**src/rtl/public_axi_write_ctrl_ysyx_23060136_pkg.sv**
```systemverilog
// Shared definitions for the AXI write controller: write FSM states,
// AXI response/burst encodings and size helpers used by the alignment
// logic.
package DEFINES_ysyx_23060136;

    typedef enum logic [1:0] {
        IDLE = 2'd0,
        SEND = 2'd1,
        RESP = 2'd2,
        DONE = 2'd3
    } wstate_t;

    localparam logic [1:0] OKAY = 2'b00;
    localparam logic [1:0] INCR = 2'b01;

    // Byte-lane mask for an access of 2^size bytes starting at lane 0.
    function automatic logic [7:0] size_to_mask(input logic [2:0] size);
        case (size)
            3'd0:    size_to_mask = 8'h01;
            3'd1:    size_to_mask = 8'h03;
            3'd2:    size_to_mask = 8'h0F;
            3'd3:    size_to_mask = 8'hFF;
            default: size_to_mask = 8'h00;
        endcase
    endfunction

    // Low address bits that must be zero for a naturally aligned access.
    function automatic logic [2:0] size_to_align(input logic [2:0] size);
        case (size)
            3'd0:    size_to_align = 3'b000;
            3'd1:    size_to_align = 3'b001;
            3'd2:    size_to_align = 3'b011;
            3'd3:    size_to_align = 3'b111;
            default: size_to_align = 3'b000;
        endcase
    endfunction

endpackage

```
**src/rtl/public_axi_write_ctrl_ysyx_23060136_align.sv**
```systemverilog
// Store alignment: places LSB-justified store data onto its byte lanes of
// the 64-bit bus, builds the matching strobe and flags stores that are
// misaligned or use an illegal size.
// Ports:
//   off      in   byte offset within the bus word (address bits [2:0])
//   size     in   log2 of access bytes
//   data_in  in   LSB-justified store data
//   data_out out  data shifted to its byte lanes
//   strb     out  write strobe
//   bad      out  illegal size or misaligned address
import DEFINES_ysyx_23060136::*;

module write_align_ysyx_23060136 #(
    parameter int DATA_W = 64
) (
    input  logic [2:0]          off,
    input  logic [2:0]          size,
    input  logic [DATA_W-1:0]   data_in,
    output logic [DATA_W-1:0]   data_out,
    output logic [DATA_W/8-1:0] strb,
    output logic                bad
);

    localparam int STRB_W = DATA_W / 8;

    logic [STRB_W-1:0] mask;

    assign mask     = STRB_W'(size_to_mask(size));
    assign data_out = data_in << {off, 3'b000};
    assign strb     = mask << off;
    assign bad      = (size > 3'd3) || ((off & size_to_align(size)) != 3'b000);

endmodule

```
**src/rtl/public_axi_write_ctrl_ysyx_23060136.sv**
```systemverilog
// AXI4 write-channel sequencer for MEM-stage stores. Accepts one store at a
// time, issues single-beat AW and W transfers, waits for B and reports
// completion plus a sticky error flag back to MEM. Misaligned or
// illegal-size stores complete with an error and never reach the bus.
// Ports:
//   clk, rst            clock; asynchronous active-low reset
//   MEM_w*              store request (addr/data/size, valid/ready)
//   MEM_wdone_*         completion handshake back to MEM
//   WRITE_error         error status of the current store
//   WRITE_busy          high whenever a store is in progress
//   io_master_aw/w/b*   AXI4 master write channels
import DEFINES_ysyx_23060136::*;

module public_axi_write_ctrl_ysyx_23060136 #(
    parameter int ADDR_W = 32,
    parameter int DATA_W = 64,
    parameter int ID_W   = 4,
    parameter int AXI_ID = 0
) (
    input  logic                clk,
    input  logic                rst,
    input  logic [ADDR_W-1:0]   MEM_waddr,
    input  logic [DATA_W-1:0]   MEM_wdata,
    input  logic [2:0]          MEM_wsize,
    input  logic                MEM_wreq_valid,
    output logic                MEM_wreq_ready,
    output logic                MEM_wdone_valid,
    input  logic                MEM_wdone_ready,
    output logic                WRITE_error,
    output logic                WRITE_busy,
    input  logic                io_master_awready,
    output logic                io_master_awvalid,
    output logic [ADDR_W-1:0]   io_master_awaddr,
    output logic [ID_W-1:0]     io_master_awid,
    output logic [7:0]          io_master_awlen,
    output logic [2:0]          io_master_awsize,
    output logic [1:0]          io_master_awburst,
    input  logic                io_master_wready,
    output logic                io_master_wvalid,
    output logic [DATA_W-1:0]   io_master_wdata,
    output logic [DATA_W/8-1:0] io_master_wstrb,
    output logic                io_master_wlast,
    output logic                io_master_bready,
    input  logic                io_master_bvalid,
    input  logic [1:0]          io_master_bresp,
    input  logic [ID_W-1:0]     io_master_bid
);

    localparam logic [ID_W-1:0] ID = ID_W'(AXI_ID);

    wstate_t                state, state_next;
    logic                   aw_done, aw_done_next;
    logic                   w_done, w_done_next;
    logic                   err_next;
    logic                   accept;
    logic                   aw_ok, w_ok;
    // Keeps wreq_ready low while reset is held and for the first cycle after.
    logic                   run;
    logic [DATA_W-1:0]      al_data;
    logic [DATA_W/8-1:0]    al_strb;
    logic                   al_bad;

    write_align_ysyx_23060136 #(.DATA_W(DATA_W)) u_align (
        .off      (MEM_waddr[2:0]),
        .size     (MEM_wsize),
        .data_in  (MEM_wdata),
        .data_out (al_data),
        .strb     (al_strb),
        .bad      (al_bad)
    );

    assign MEM_wreq_ready    = run && (state == IDLE);
    assign MEM_wdone_valid   = (state == DONE);
    assign WRITE_busy        = (state != IDLE);
    assign io_master_awvalid = (state == SEND) && !aw_done;
    assign io_master_wvalid  = (state == SEND) && !w_done;
    assign io_master_wlast   = io_master_wvalid;
    assign io_master_bready  = (state == RESP);
    assign io_master_awid    = ID;
    assign io_master_awlen   = 8'd0;
    assign io_master_awburst = INCR;

    assign accept = MEM_wreq_valid && MEM_wreq_ready;
    // A channel counts as finished if it completed earlier or handshakes now.
    assign aw_ok  = aw_done || io_master_awready;
    assign w_ok   = w_done  || io_master_wready;

    always_comb begin
        state_next   = state;
        aw_done_next = aw_done;
        w_done_next  = w_done;
        err_next     = WRITE_error;
        case (state)
            IDLE: begin
                if (accept) begin
                    state_next = al_bad ? DONE : SEND;
                    err_next   = al_bad;
                end
            end
            SEND: begin
                if (aw_ok && w_ok) begin
                    state_next   = RESP;
                    aw_done_next = 1'b0;
                    w_done_next  = 1'b0;
                end else begin
                    aw_done_next = aw_ok;
                    w_done_next  = w_ok;
                end
            end
            RESP: begin
                if (io_master_bvalid) begin
                    state_next = DONE;
                    err_next   = (io_master_bresp != OKAY) || (io_master_bid != ID);
                end
            end
            DONE: begin
                if (MEM_wdone_ready) state_next = IDLE;
            end
            default: state_next = IDLE;
        endcase
    end

    always_ff @(posedge clk or negedge rst) begin
        if (!rst) begin
            state       <= IDLE;
            aw_done     <= 1'b0;
            w_done      <= 1'b0;
            WRITE_error <= 1'b0;
            run         <= 1'b0;
        end else begin
            state       <= state_next;
            aw_done     <= aw_done_next;
            w_done      <= w_done_next;
            WRITE_error <= err_next;
            run         <= 1'b1;
        end
    end

    always_ff @(posedge clk or negedge rst) begin
        if (!rst) begin
            io_master_awaddr <= '0;
            io_master_awsize <= '0;
            io_master_wdata  <= '0;
            io_master_wstrb  <= '0;
        end else if (accept) begin
            io_master_awaddr <= MEM_waddr;
            io_master_awsize <= MEM_wsize;
            io_master_wdata  <= al_data;
            io_master_wstrb  <= al_strb;
        end
    end

endmodule

```
**config.mk**
```make
export PLATFORM = asap7
export DESIGN_NAME = public_axi_write_ctrl_ysyx_23060136
export DESIGN_NICKNAME = d
export VERILOG_FILES = /design/src/rtl/public_axi_write_ctrl_ysyx_23060136_pkg.sv /design/src/rtl/public_axi_write_ctrl_ysyx_23060136_align.sv /design/src/rtl/public_axi_write_ctrl_ysyx_23060136.sv
export SDC_FILE = /design/constraint.sdc
export NUM_CORES = 1
export LEC_CHECK = 0
export ABC_AREA = 1
export BUFFER_PORTS_ARGS = -buffer_cell BUFx3_ASAP7_75t_R
export CAP_MARGIN = 20
export CORE_UTILIZATION = 53
export CORNER = BC
export DETAILED_ROUTE_END_ITERATION = 12
export PLACE_DENSITY = 0.8
export SLEW_MARGIN = 20
export SYNTH_ARGS = -nofsm -noshare
export SYNTH_HDL_FRONTEND = slang
export SYNTH_SLANG_ARGS = --single-unit
```
**constraint.sdc**
```tcl
# times in ps, capacitances in fF
create_clock -name clk -period 355 [get_ports clk]
set_input_delay 71 -clock clk [delete_from_list [all_inputs] [get_ports clk]]
set_output_delay 71 -clock clk [all_outputs]
set_load 5 [all_outputs]
```
==> results of run 1 <==
-- through the flow --
step	hold slack, ps	utilization, %	total power, mW	std cells	instance area (um2)
6_report	9.11	68.7	2.95	1314	138
5_1_grt	8.72	68.7	3.05	1314	138
4_1_cts	12.6	68.7	2.97	1314	138
3_5_place_dp	41.9	66.2	2.41	1282	133
3_3_place_gp	41.4	66.2	2.40	1282	133
2_1_floorplan	39.0	-	1.94	1013	114
-- metal layers --
layer	wire length [um]	up-vias	global-route usage, %
M1	-	3255	-
M2	879	4473	26.8
M3	1240	604	23.4
M4	364	120	5.54
M5	113	2	3.46
M6	0	0	0
M7	0	-	0
-- worst paths after layout --
kind | from | end | depth (start not counted)
hold / removal | rst | aw_done | 1
hold reg to reg | aw_done | aw_done | 1
setup reg to reg | state[1] | io_master_wdata[55] | 7
max in group asynchronous | rst | io_master_awaddr[29] | 2
setup / recovery | state[1] | MEM_wreq_ready | 4
min in group clk | MEM_waddr[4] | io_master_awaddr[4] | 3
-- kinds of logic (layout without fill, tap and decap cells) --
logic type / after synthesis / count (layout)
simple gates: 300 / 300
compound gates: 249 / 249
buf+inv: 223 / 420
other cells: 2 / 128
flops: 113 / 113
-- critical path: cells and delay by family, from the launching register on --
family | cells | cell delay [ps]
flip-flops | 1 | 65
buffers and inverters | 2 | 57
AND/OR/NAND/NOR | 2 | 42
-- cell type report --
| class | count | area, um2 | share of cell area, % |
|---|---|---|---|
| Clock buffer | 21 | 4.02 | 2.92 |
| Clock inverter | 11 | 0.962 | 0.699 |
| Inverter | 148 | 6.49 | 4.72 |
| Multi-Input combinational cell | 549 | 53.2 | 38.7 |
| Sequential cell | 113 | 42.8 | 31.1 |
| Tap cell | 104 | 3.03 | 2.20 |
| Tie cell | 128 | 5.60 | 4.07 |
| Timing Repair Buffer | 240 | 21.4 | 15.6 |
-- state kept, by name, indices dropped and copies added, names as in the netlist --
signal and flops:
io_master_wdata 64, aw_done 1, w_done 1, io_master_awsize 3, io_master_wstrb 8, WRITE_error 1, run 1, io_master_awaddr 32
state 2
-- cell usage after synthesis --
master and instances:
OA21x2_ASAP7_75t_R 18, NAND2x2_ASAP7_75t_R 2, OR4x1_ASAP7_75t_R 1, INVx1_ASAP7_75t_R 148, NOR3x1_ASAP7_75t_R 3, AOI21x1_ASAP7_75t_R 54, TIELOx1_ASAP7_75t_R 1, TIEHIx1_ASAP7_75t_R 1
BUFx3_ASAP7_75t_R 9, NOR2x1_ASAP7_75t_R 82, NAND2x1_ASAP7_75t_R 102, BUFx4f_ASAP7_75t_R 2, BUFx2_ASAP7_75t_R 64, AO22x1_ASAP7_75t_R 18, AND3x1_ASAP7_75t_R 41, AO21x1_ASAP7_75t_R 96
NOR2x2_ASAP7_75t_R 3, OAI21x1_ASAP7_75t_R 63, NAND3x1_ASAP7_75t_R 3, AND2x2_ASAP7_75t_R 63, DFFASRHQNx1_ASAP7_75t_R 113
-- power by group --
group	switching, mW	leakage (nW)	total, mW	internal (mW)
Sequential	0.0762	12.4	0.822	0.746
Combinational	0.930	54.7	1.57	0.643
Clock	0.226	4.50	0.558	0.332
==> impl_metrics.json, run 1 <==
{
  "synth_top_area_cell": "DFFASRHQNx1_ASAP7_75t_R",
  "run_status": "finished, final reports clean",
  "global_route_wire_length_before_repair_um": 4050,
  "cellLeakagePower_nw": 71.6,
  "synthSimpleGateAreaFrac_pct": 24.9,
  "die_height_um": 16.3,
  "hold_viol_final": 0,
  "io_pins": 241,
  "synth_xor_area_share_pct": 0,
  "dp_slack_ps": 76.7,
  "grt_setup_unrepaired": "no",
  "worstSetupEndpointType": "output port",
  "path_cells": "NAND2x2, NOR2x2, BUFx3, BUFx3",
  "die-area_um2": 266,
  "width_of_the_die_um": 16.3,
  "cts-buffers-inserted": 17,
  "report.final.setup_viol": 0,
  "placementRows": 52,
  "max_slew.worst_pin.slew_ps": 149,
  "finalWeightedCongestion": 0.563,
  "grt_start_max_net_pins": 97,
  "setup.worst_path.class": "flip-flop to output port",
  "clk_latency_ps": 62,
  "synth-compound-area-share_pct": 24.2,
  "groute.usage.overall_pct": 12.0,
  "worst-endpoint-required_ps": 284,
  "ys_ff_latch": 113,
  "routed_wire_length_per_instance_um": 1.97,
  "initial_core_util_pct": 54.1,
  "drt-initial-drc-count": 162,
  "globalRouteOverflowTotal": 0,
  "layout_common_cells": "BUFx3_ASAP7_75t_R, INVx1_ASAP7_75t_R, TIEHIx1_ASAP7_75t_R",
  "critPathLaunchType": "flip-flop",
  "tritoncts": "built",
  "synth-warning-count": 1,
  "cts.clk_slew.worst_paths_ps": 12,
  "cts_repair_resize_count": 0,
  "timing_max_transition_violations_final": 0,
  "fin_nets": 1309,
  "finalClockSkew_ps": 4.96,
  "cpMaxStageDelayCell": "DFFASRHQNx1_ASAP7_75t_R",
  "post-route-drc-count": 0,
  "synth.cell_area_um2": 108,
  "max-slew-margin-rel_pct": 53.5,
  "area_growth_pct": 27.0,
  "yosys.cell_types.count": 21,
  "avgSynthCellArea_um2": 0.122,
  "power_per_cell_area_nw_per_um2": 21500,
  "drv.max_cap_violation_count": 0,
  "portBuffers": 226,
  "post_dp_hpwl_um": 2000,
  "post_cts_setup_repair_buffer_count": 0,
  "clock-root-buffer": "BUFx4_ASAP7_75t_R",
  "wirelength_um": 2590,
  "fmax_mhz": 3230,
  "drt_pre_antenna_iters": 4,
  "timing.setup.tns_ps": 0,
  "layout-drive-gt1-share_pct": 29.7,
  "clock_sink_count": 113,
  "critical_path_peak_fanout": 30,
  "maximum_buffer_depth_of_the_clock_tree": 2,
  "final_common_cell": "BUFx3_ASAP7_75t_R",
  "h_tree_level_count": 4,
  "critical_path_s_most_frequent_cell": "BUFx3_ASAP7_75t_R",
  "yosys.area.top_type_share_pct": 39.5,
  "worst_ir_drop_vdd_uv": 6860,
  "post_synth_inst_count": 887,
  "final_min_period_over_clock_period_pct": 87.2,
  "antenna_cells_inserted": 0,
  "route.antenna.remaining_nets": 0,
  "avgViaCountPerCell": 6.43,
  "worstHoldPathType": "input port to async pin",
  "synth_adder_area_share_pct": 0,
  "hold_buffers": 0,
  "critPathArrivalTime_ps": 238,
  "rrSetupSlack_ps": 73,
  "post-route-worst-setup-slack_ps": 45.6,
  "period_minus_slack_ps": 309,
  "critPathMaxStageDelay_ps": 65,
  "synth_sequential_area_ratio_pct": 39.5,
  "via_count": 8454,
  "post_synth_main_area_contributors": "DFFASRHQNx1_ASAP7_75t_R, NAND2x1_ASAP7_75t_R, AO21x1_ASAP7_75t_R",
  "number_of_global_route_vias_before_repair": 7853,
  "nFillCells": 1113,
  "main_combinational_cell_family_by_area_after_synthesis": "simple AND/OR/NAND/NOR gates",
  "core_footprint_um2": 200
}
(Power assumes the default switching activity.)
==> run 2, diff against run 1 <==
- CTS_BUF_LIST: default -> BUFx8_ASAP7_75t_R
==> run 2 against run 1 <==
Net effect:
- critical endpoint unchanged
- register-to-register slack about the same
- via count up 0.24%
- largest power group unchanged
- clock power down 15%
- largest cell class unchanged
- flip-flop and latch count unchanged
- critical path depth unchanged
==> impl_metrics.json, run 2 (synthesis results as in run 1) <==
{
  "post-route-worst-setup-slack_ps": 61.9,
  "detailed_place.area_um2": 133,
  "final_min_period_over_clock_period_pct": 82.6,
  "area_growth_pct": 26.5,
  "net-switching-power_mw": 1.22,
  "via_count": 8474,
  "worst_ir_drop_vdd_uv": 6600,
  "critPathLaunchType": "flip-flop",
  "critPathMaxStageDelay_ps": 65,
  "intPower_mw": 1.65,
  "power_switching_share_pct": 42.5,
  "power_per_cell_area_nw_per_um2": 21000,
  "number_of_global_route_vias_before_repair": 7837,
  "cpMaxStageDelayCell": "DFFASRHQNx1_ASAP7_75t_R",
  "post_dp_hpwl_um": 2000,
  "globalRouteOverflowTotal": 0,
  "drt-initial-drc-count": 183,
  "placementRows": 52,
  "hold_buffers": 0,
  "width_of_the_die_um": 16.3,
  "avgViaCountPerCell": 6.45,
  "rr_startpoint": "state[1]",
  "wirelength_um": 2580,
  "critPathArrivalTime_ps": 222,
  "core_footprint_um2": 200,
  "cts.clk_slew.worst_paths_ps": 12,
  "largestRegisters": "io_master_wdata x64, io_master_awaddr x32, io_master_wstrb x8",
  "grt_start_max_net_pins": 97,
  "antenna_cells_inserted": 0,
  "post_layout_nonfiller_instances": 1314,
  "path_cells": "NAND2x2, NOR2x2, BUFx3, BUFx3",
  "tritoncts": "built",
  "cts_repair_resize_count": 0,
  "final_common_cell": "BUFx3_ASAP7_75t_R",
  "clock-root-buffer": "BUFx8_ASAP7_75t_R",
  "worstHoldPathType": "input port to async pin",
  "detail_route.wirelength.m2_um": 880,
  "hold_viol_final": 0,
  "max_slew.worst_pin.slew_ps": 151,
  "layout_common_cells": "BUFx3_ASAP7_75t_R, INVx1_ASAP7_75t_R, TIEHIx1_ASAP7_75t_R",
  "io_pins": 241,
  "clock_sink_count": 113,
  "fin_nets": 1309,
  "grt_setup_unrepaired": "no",
  "nFillCells": 1113,
  "routed_wire_length_per_instance_um": 1.96,
  "r2r_cells": 6,
  "m3_wirelength_um": 1220,
  "total_power_mw": 2.87,
  "global_route_wire_length_before_repair_um": 4040,
  "groute.usage.overall_pct": 12.0,
  "route.antenna.remaining_nets": 0,
  "die-area_um2": 266,
  "worst-endpoint-required_ps": 284,
  "comb_power_share_pct": 54.8,
  "period_minus_slack_ps": 293,
  "placed_cells_incl_taps": 1282,
  "critPathBufInv": 2,
  "finalWeightedCongestion": 0.563,
  "report.final.setup_viol": 0,
  "power.share.clock_pct": 16.5,
  "layout-drive-gt1-share_pct": 29.6,
  "timing.setup.tns_ps": 0,
  "portBuffers": 226,
  "cellLeakagePower_nw": 70.8,
  "final_area_um2": 137,
  "timing_max_transition_violations_final": 0,
  "regMostFlops": "io_master_wdata",
  "setup.worst_path.class": "flip-flop to output port",
  "finalClockSkew_ps": 2.95,
  "drv.max_cap_violation_count": 0,
  "largest_reg_flops": 64,
  "dp_slack_ps": 76.7,
  "maximum_buffer_depth_of_the_clock_tree": 2,
  "fmax_mhz": 3410,
  "path_delay_family": "flip-flops",
  "critical_path_peak_fanout": 30,
  "h_tree_level_count": 4,
  "die_height_um": 16.3,
  "holdWs_ps": 26.8,
  "rrSetupSlack_ps": 74,
  "worstSetupEndpointType": "output port",
  "critical_path_s_most_frequent_cell": "BUFx3_ASAP7_75t_R",
  "max-slew-margin-rel_pct": 52.8,
  "clk_latency_ps": 46,
  "seq_power_share_pct": 28.6,
  "run_status": "finished, final reports clean",
  "regToRegEndpoint": "io_master_wdata[7]",
  "cts-buffers-inserted": 17,
  "post_cts_setup_repair_buffer_count": 0,
  "m4_wirelength_um": 365,
  "fraction_of_the_core_area_covered_by_cells_at_the_end_of_the_flow_pct": 68.4,
  "drt_pre_antenna_iters": 4,
  "initial_core_util_pct": 54.1,
  "post-route-drc-count": 0
}
==> run 2: cell types whose count changed in the layout (fill, tap and decap cells not counted), sizes merged <==
cell | before | now
BUF | 261 | 259
INV | 159 | 161
==> run 2: worst max-delay path by stage <==
stage                   startpoint                  end  depth (start not counted)
finish                    state[1]       MEM_wreq_ready                          4
global placement    MEM_wreq_valid   io_master_wdata[6]                          5
CTS                       state[1]       MEM_wreq_ready                          4
global route              state[1]       MEM_wreq_ready                          4
floorplan             MEM_waddr[0]   io_master_wstrb[6]                          7
detailed placement  MEM_wreq_valid  io_master_wdata[55]                          6
==> run 2: final cells by class <==
class                           instances  area (um2)  area share (%)
Sequential cell                       113        42.8            31.3
Timing Repair Buffer                  240        21.4            15.6
Tap cell                              104        3.03            2.21
Tie cell                              128        5.60            4.09
Inverter                              148        6.49            4.74
Multi-Input combinational cell        549        53.2            38.9
Clock inverter                         13        1.06           0.777
Clock buffer                           19        3.32            2.43
==> run 2: power by group through the flow <==
stage	clock, mW	combinational [mW]	sequential, mW
floorplan	0	1.12	0.814
global placement	0	1.57	0.830
detailed placement	0	1.58	0.832
CTS	0.478	1.58	0.823
global route	0.494	1.64	0.831
finish	0.475	1.57	0.822
==> run 2: layer usage <==
metal / global-route usage, % / vias up
M5: 3.60 / 2
M3: 23.3 / 623
M7: 0 / -
M6: 0 / 0
M4: 5.13 / 117
M2: 26.7 / 4477
M1: - / 3255
==> run 2: worst reg2reg max path, stage delays in order (launching register included) <==
cell                     delay (ps)
DFFASRHQNx1_ASAP7_75t_R          65
NAND2x2_ASAP7_75t_R              29
NOR2x2_ASAP7_75t_R               14
NAND2x2_ASAP7_75t_R              31
NOR2x2_ASAP7_75t_R               61
BUFx6f_ASAP7_75t_R               48
AO22x1_ASAP7_75t_R               27
==> run 3, diff against run 2 <==
- ABC_AREA: 1 -> 0
- CORE_UTILIZATION: 53 -> 49
- PLACE_DENSITY: 0.8 -> 0.79
- clock period: 355 -> 246 ps (I/O delays scaled with it)
==> run 3 against run 2 <==
Net effect:
- first-iteration DRC count rose by 75%
- clock power increased by 55%
- critical path type unchanged
- wire length grew 6.8%
- die area grew 1.5%
- cell count shrank 7.2%
- worst hold slack lost 25 ps
- non-clock buffer count rose by 10
- critical endpoint is now io_master_bready
==> impl_metrics.json, run 3 <==
{
  "run_status": "finished, final reports clean",
  "ys_ff_latch": 113,
  "rrSetupSlack_ps": 34,
  "drv.max_cap_violation_count": 0,
  "width_of_the_die_um": 16.4,
  "clock_sink_count": 113,
  "global_route_wire_length_before_repair_um": 4110,
  "timing_max_transition_violations_final": 0,
  "maximum_buffer_depth_of_the_clock_tree": 2,
  "post_synth_inst_count": 778,
  "core_footprint_um2": 206,
  "post-route-drc-count": 0,
  "avgViaCountPerCell": 7.15,
  "groute.usage.overall_pct": 12.2,
  "area_growth_pct": 29.4,
  "die_height_um": 16.4,
  "initial_core_util_pct": 49.6,
  "finalWeightedCongestion": 0.553,
  "drt-initial-drc-count": 320,
  "hold_buffers": 0,
  "synth-warning-count": 1,
  "fmax_mhz": 4210,
  "comb_power_share_pct": 51.2,
  "yosys.area.top_type_share_pct": 42.1,
  "post_synth_main_area_contributors": "DFFASRHQNx1_ASAP7_75t_R, OA211x2_ASAP7_75t_R, INVx1_ASAP7_75t_R",
  "count_leader_synth": "INVx1_ASAP7_75t_R",
  "yosys.cell_types.count": 37,
  "routed_wire_length_per_instance_um": 2.26,
  "net-switching-power_mw": 1.62,
  "antenna_cells_inserted": 0,
  "portBuffers": 226,
  "ys_top_cells_by_count": "INVx1_ASAP7_75t_R, DFFASRHQNx1_ASAP7_75t_R, OA211x2_ASAP7_75t_R",
  "number_of_global_route_vias_before_repair": 7733,
  "intPower_mw": 2.46,
  "regMostFlops": "io_master_wdata",
  "cellLeakagePower_nw": 67.8,
  "detail_route.wirelength.m2_um": 957,
  "route.antenna.remaining_nets": 0,
  "worst_ir_drop_vdd_uv": 8020,
  "synth.cell_area_um2": 102,
  "synth_sequential_area_ratio_pct": 42.1,
  "power_switching_share_pct": 39.7,
  "globalRouteOverflowTotal": 0,
  "clock-root-buffer": "BUFx8_ASAP7_75t_R",
  "max_slew.worst_pin.slew_ps": 158,
  "layout_common_cells": "BUFx3_ASAP7_75t_R, INVx1_ASAP7_75t_R, TIEHIx1_ASAP7_75t_R",
  "wirelength_um": 2760,
  "cp-startpoint": "state[1]",
  "max-slew-margin-rel_pct": 50.8,
  "seq_power_share_pct": 30.7,
  "critical_path_peak_fanout": 11,
  "post_synthesis_async_set_or_reset_flop_share_pct": 100,
  "period_minus_slack_ps": 237,
  "rr_startpoint": "state[0]",
  "timing.setup.tns_ps": 0,
  "placementRows": 53,
  "hold_viol_final": 0,
  "r2r_cells": 6,
  "io_pins": 241,
  "m3_wirelength_um": 1260,
  "final_min_period_over_clock_period_pct": 96.5,
  "total_power_mw": 4.07,
  "cts.clk_slew.worst_paths_ps": 12,
  "avgSynthCellArea_um2": 0.131,
  "regToRegEndpoint": "io_master_wstrb[2]",
  "placed_cells_incl_taps": 1188,
  "power.share.clock_pct": 18.0,
  "fraction_of_the_core_area_covered_by_cells_at_the_end_of_the_flow_pct": 64.1,
  "finalClockSkew_ps": 2.48,
  "worst-endpoint-required_ps": 197,
  "worstHoldPathType": "input port to async pin",
  "tritoncts": "built",
  "report.final.setup_viol": 0,
  "post_layout_nonfiller_instances": 1219,
  "nFillCells": 1133,
  "synth_top_area_cell": "DFFASRHQNx1_ASAP7_75t_R",
  "critical_path.endpoint": "io_master_bready",
  "critPathLaunchType": "flip-flop",
  "largest_reg_flops": 64,
  "largestRegisters": "io_master_wdata x64, io_master_awaddr x32, io_master_wstrb x8",
  "critPathArrivalTime_ps": 188,
  "m4_wirelength_um": 393,
  "power_per_cell_area_nw_per_um2": 30900,
  "via_count": 8713,
  "post_dp_hpwl_um": 2100,
  "cts-buffers-inserted": 17,
  "layout-drive-gt1-share_pct": 41.9,
  "fin_nets": 1214,
  "final_common_cell": "BUFx3_ASAP7_75t_R",
  "die-area_um2": 270,
  "worstSetupEndpointType": "output port",
  "grt_start_max_net_pins": 62,
  "synthFlopType": "DFFASRHQNx1_ASAP7_75t_R",
  "setup.worst_path.class": "flip-flop to output port",
  "clk_latency_ps": 46,
  "drt_pre_antenna_iters": 4,
  "grt_setup_unrepaired": "no",
  "h_tree_level_count": 4
}
[run 3: per-stage QoR]
| stage | cell area, um2 | setup WS [ps] | hold slack, ps |
|---|---|---|---|
| after CTS | 132 | 2.51 | 1.04 |
| final | 132 | 8.51 | 2.07 |
| after global placement | 127 | 28.4 | 38.1 |
| after detailed placement | 127 | 27.3 | 38.5 |
| after floorplan | 107 | 55.7 | 32.3 |
| after global routing | 132 | 2.21 | 0.0883 |
[run 3: critical path: stages, from the launching register on]
cell                     delay (ps)
DFFASRHQNx1_ASAP7_75t_R          56
BUFx3_ASAP7_75t_R                27
INVx1_ASAP7_75t_R                20
AND2x2_ASAP7_75t_R               21
BUFx3_ASAP7_75t_R                16
[run 3: cell type report]
| type | count | area, um2 | share of cell area [%] |
|---|---|---|---|
| tie | 128 | 5.60 | 4.25 |
| tap | 106 | 3.09 | 2.35 |
| multi-input combinational | 429 | 45.8 | 34.7 |
| sequential | 113 | 42.8 | 32.5 |
| timing repair buffer | 250 | 22.6 | 17.2 |
| clock inverter | 5 | 0.306 | 0.232 |
| clock buffer | 25 | 4.37 | 3.32 |
| inverter | 163 | 7.16 | 5.43 |
[run 3: logic make-up (layout without fill, tap and decap cells)]
family	after synthesis	in the layout	synth area share, %
AOI/OAI and AO/OA	247	247	29.1
buffers and inverters	234	443	12.9
and+or+nand+nor	182	182	15.9
DFF	113	113	42.1
other	2	128	0.0859
[run 3: how the worst min path moves through the flow]
stage | from | end | slack [ps] | depth (start not counted)
6_report | rst | io_master_wdata[31] | 2 | 1
5_1_grt | rst | io_master_wdata[31] | 0.09 | 1
4_1_cts | rst | io_master_wdata[31] | 1 | 1
3_5_place_dp | io_master_wdata[42] | io_master_wdata[42] | 38 | 1
3_3_place_gp | io_master_wstrb[2] | io_master_wstrb[2] | 38 | 1
2_1_floorplan | rst | WRITE_error | 32 | 0
[run 3: power by group through the flow]
| stage | clock (mW) | sequential (mW) | combinational [mW] |
|---|---|---|---|
| finish | 0.734 | 1.25 | 2.09 |
| global route | 0.762 | 1.26 | 2.16 |
| CTS | 0.737 | 1.25 | 2.09 |
| detailed placement | 0 | 1.26 | 2.08 |
| global placement | 0 | 1.26 | 2.07 |
| floorplan | 0 | 1.25 | 1.40 |
[run 3: layer usage]
layer,vias to the layer above,part of all wire (%),track usage (%)
M3,697,46,23.0
M1,3117,-,-
M4,151,14,5.06
M7,-,0,0
M6,0,0,0
M5,0,5.3,3.91
M2,4748,35,28.6
[run 3: timing repair]
| item | in CTS | in global routing |
|---|---|---|
| setup buffers | 0 | 1 |
| setup endpoints to repair | 0 | 2 |
| resized for setup | 0 | 0 |
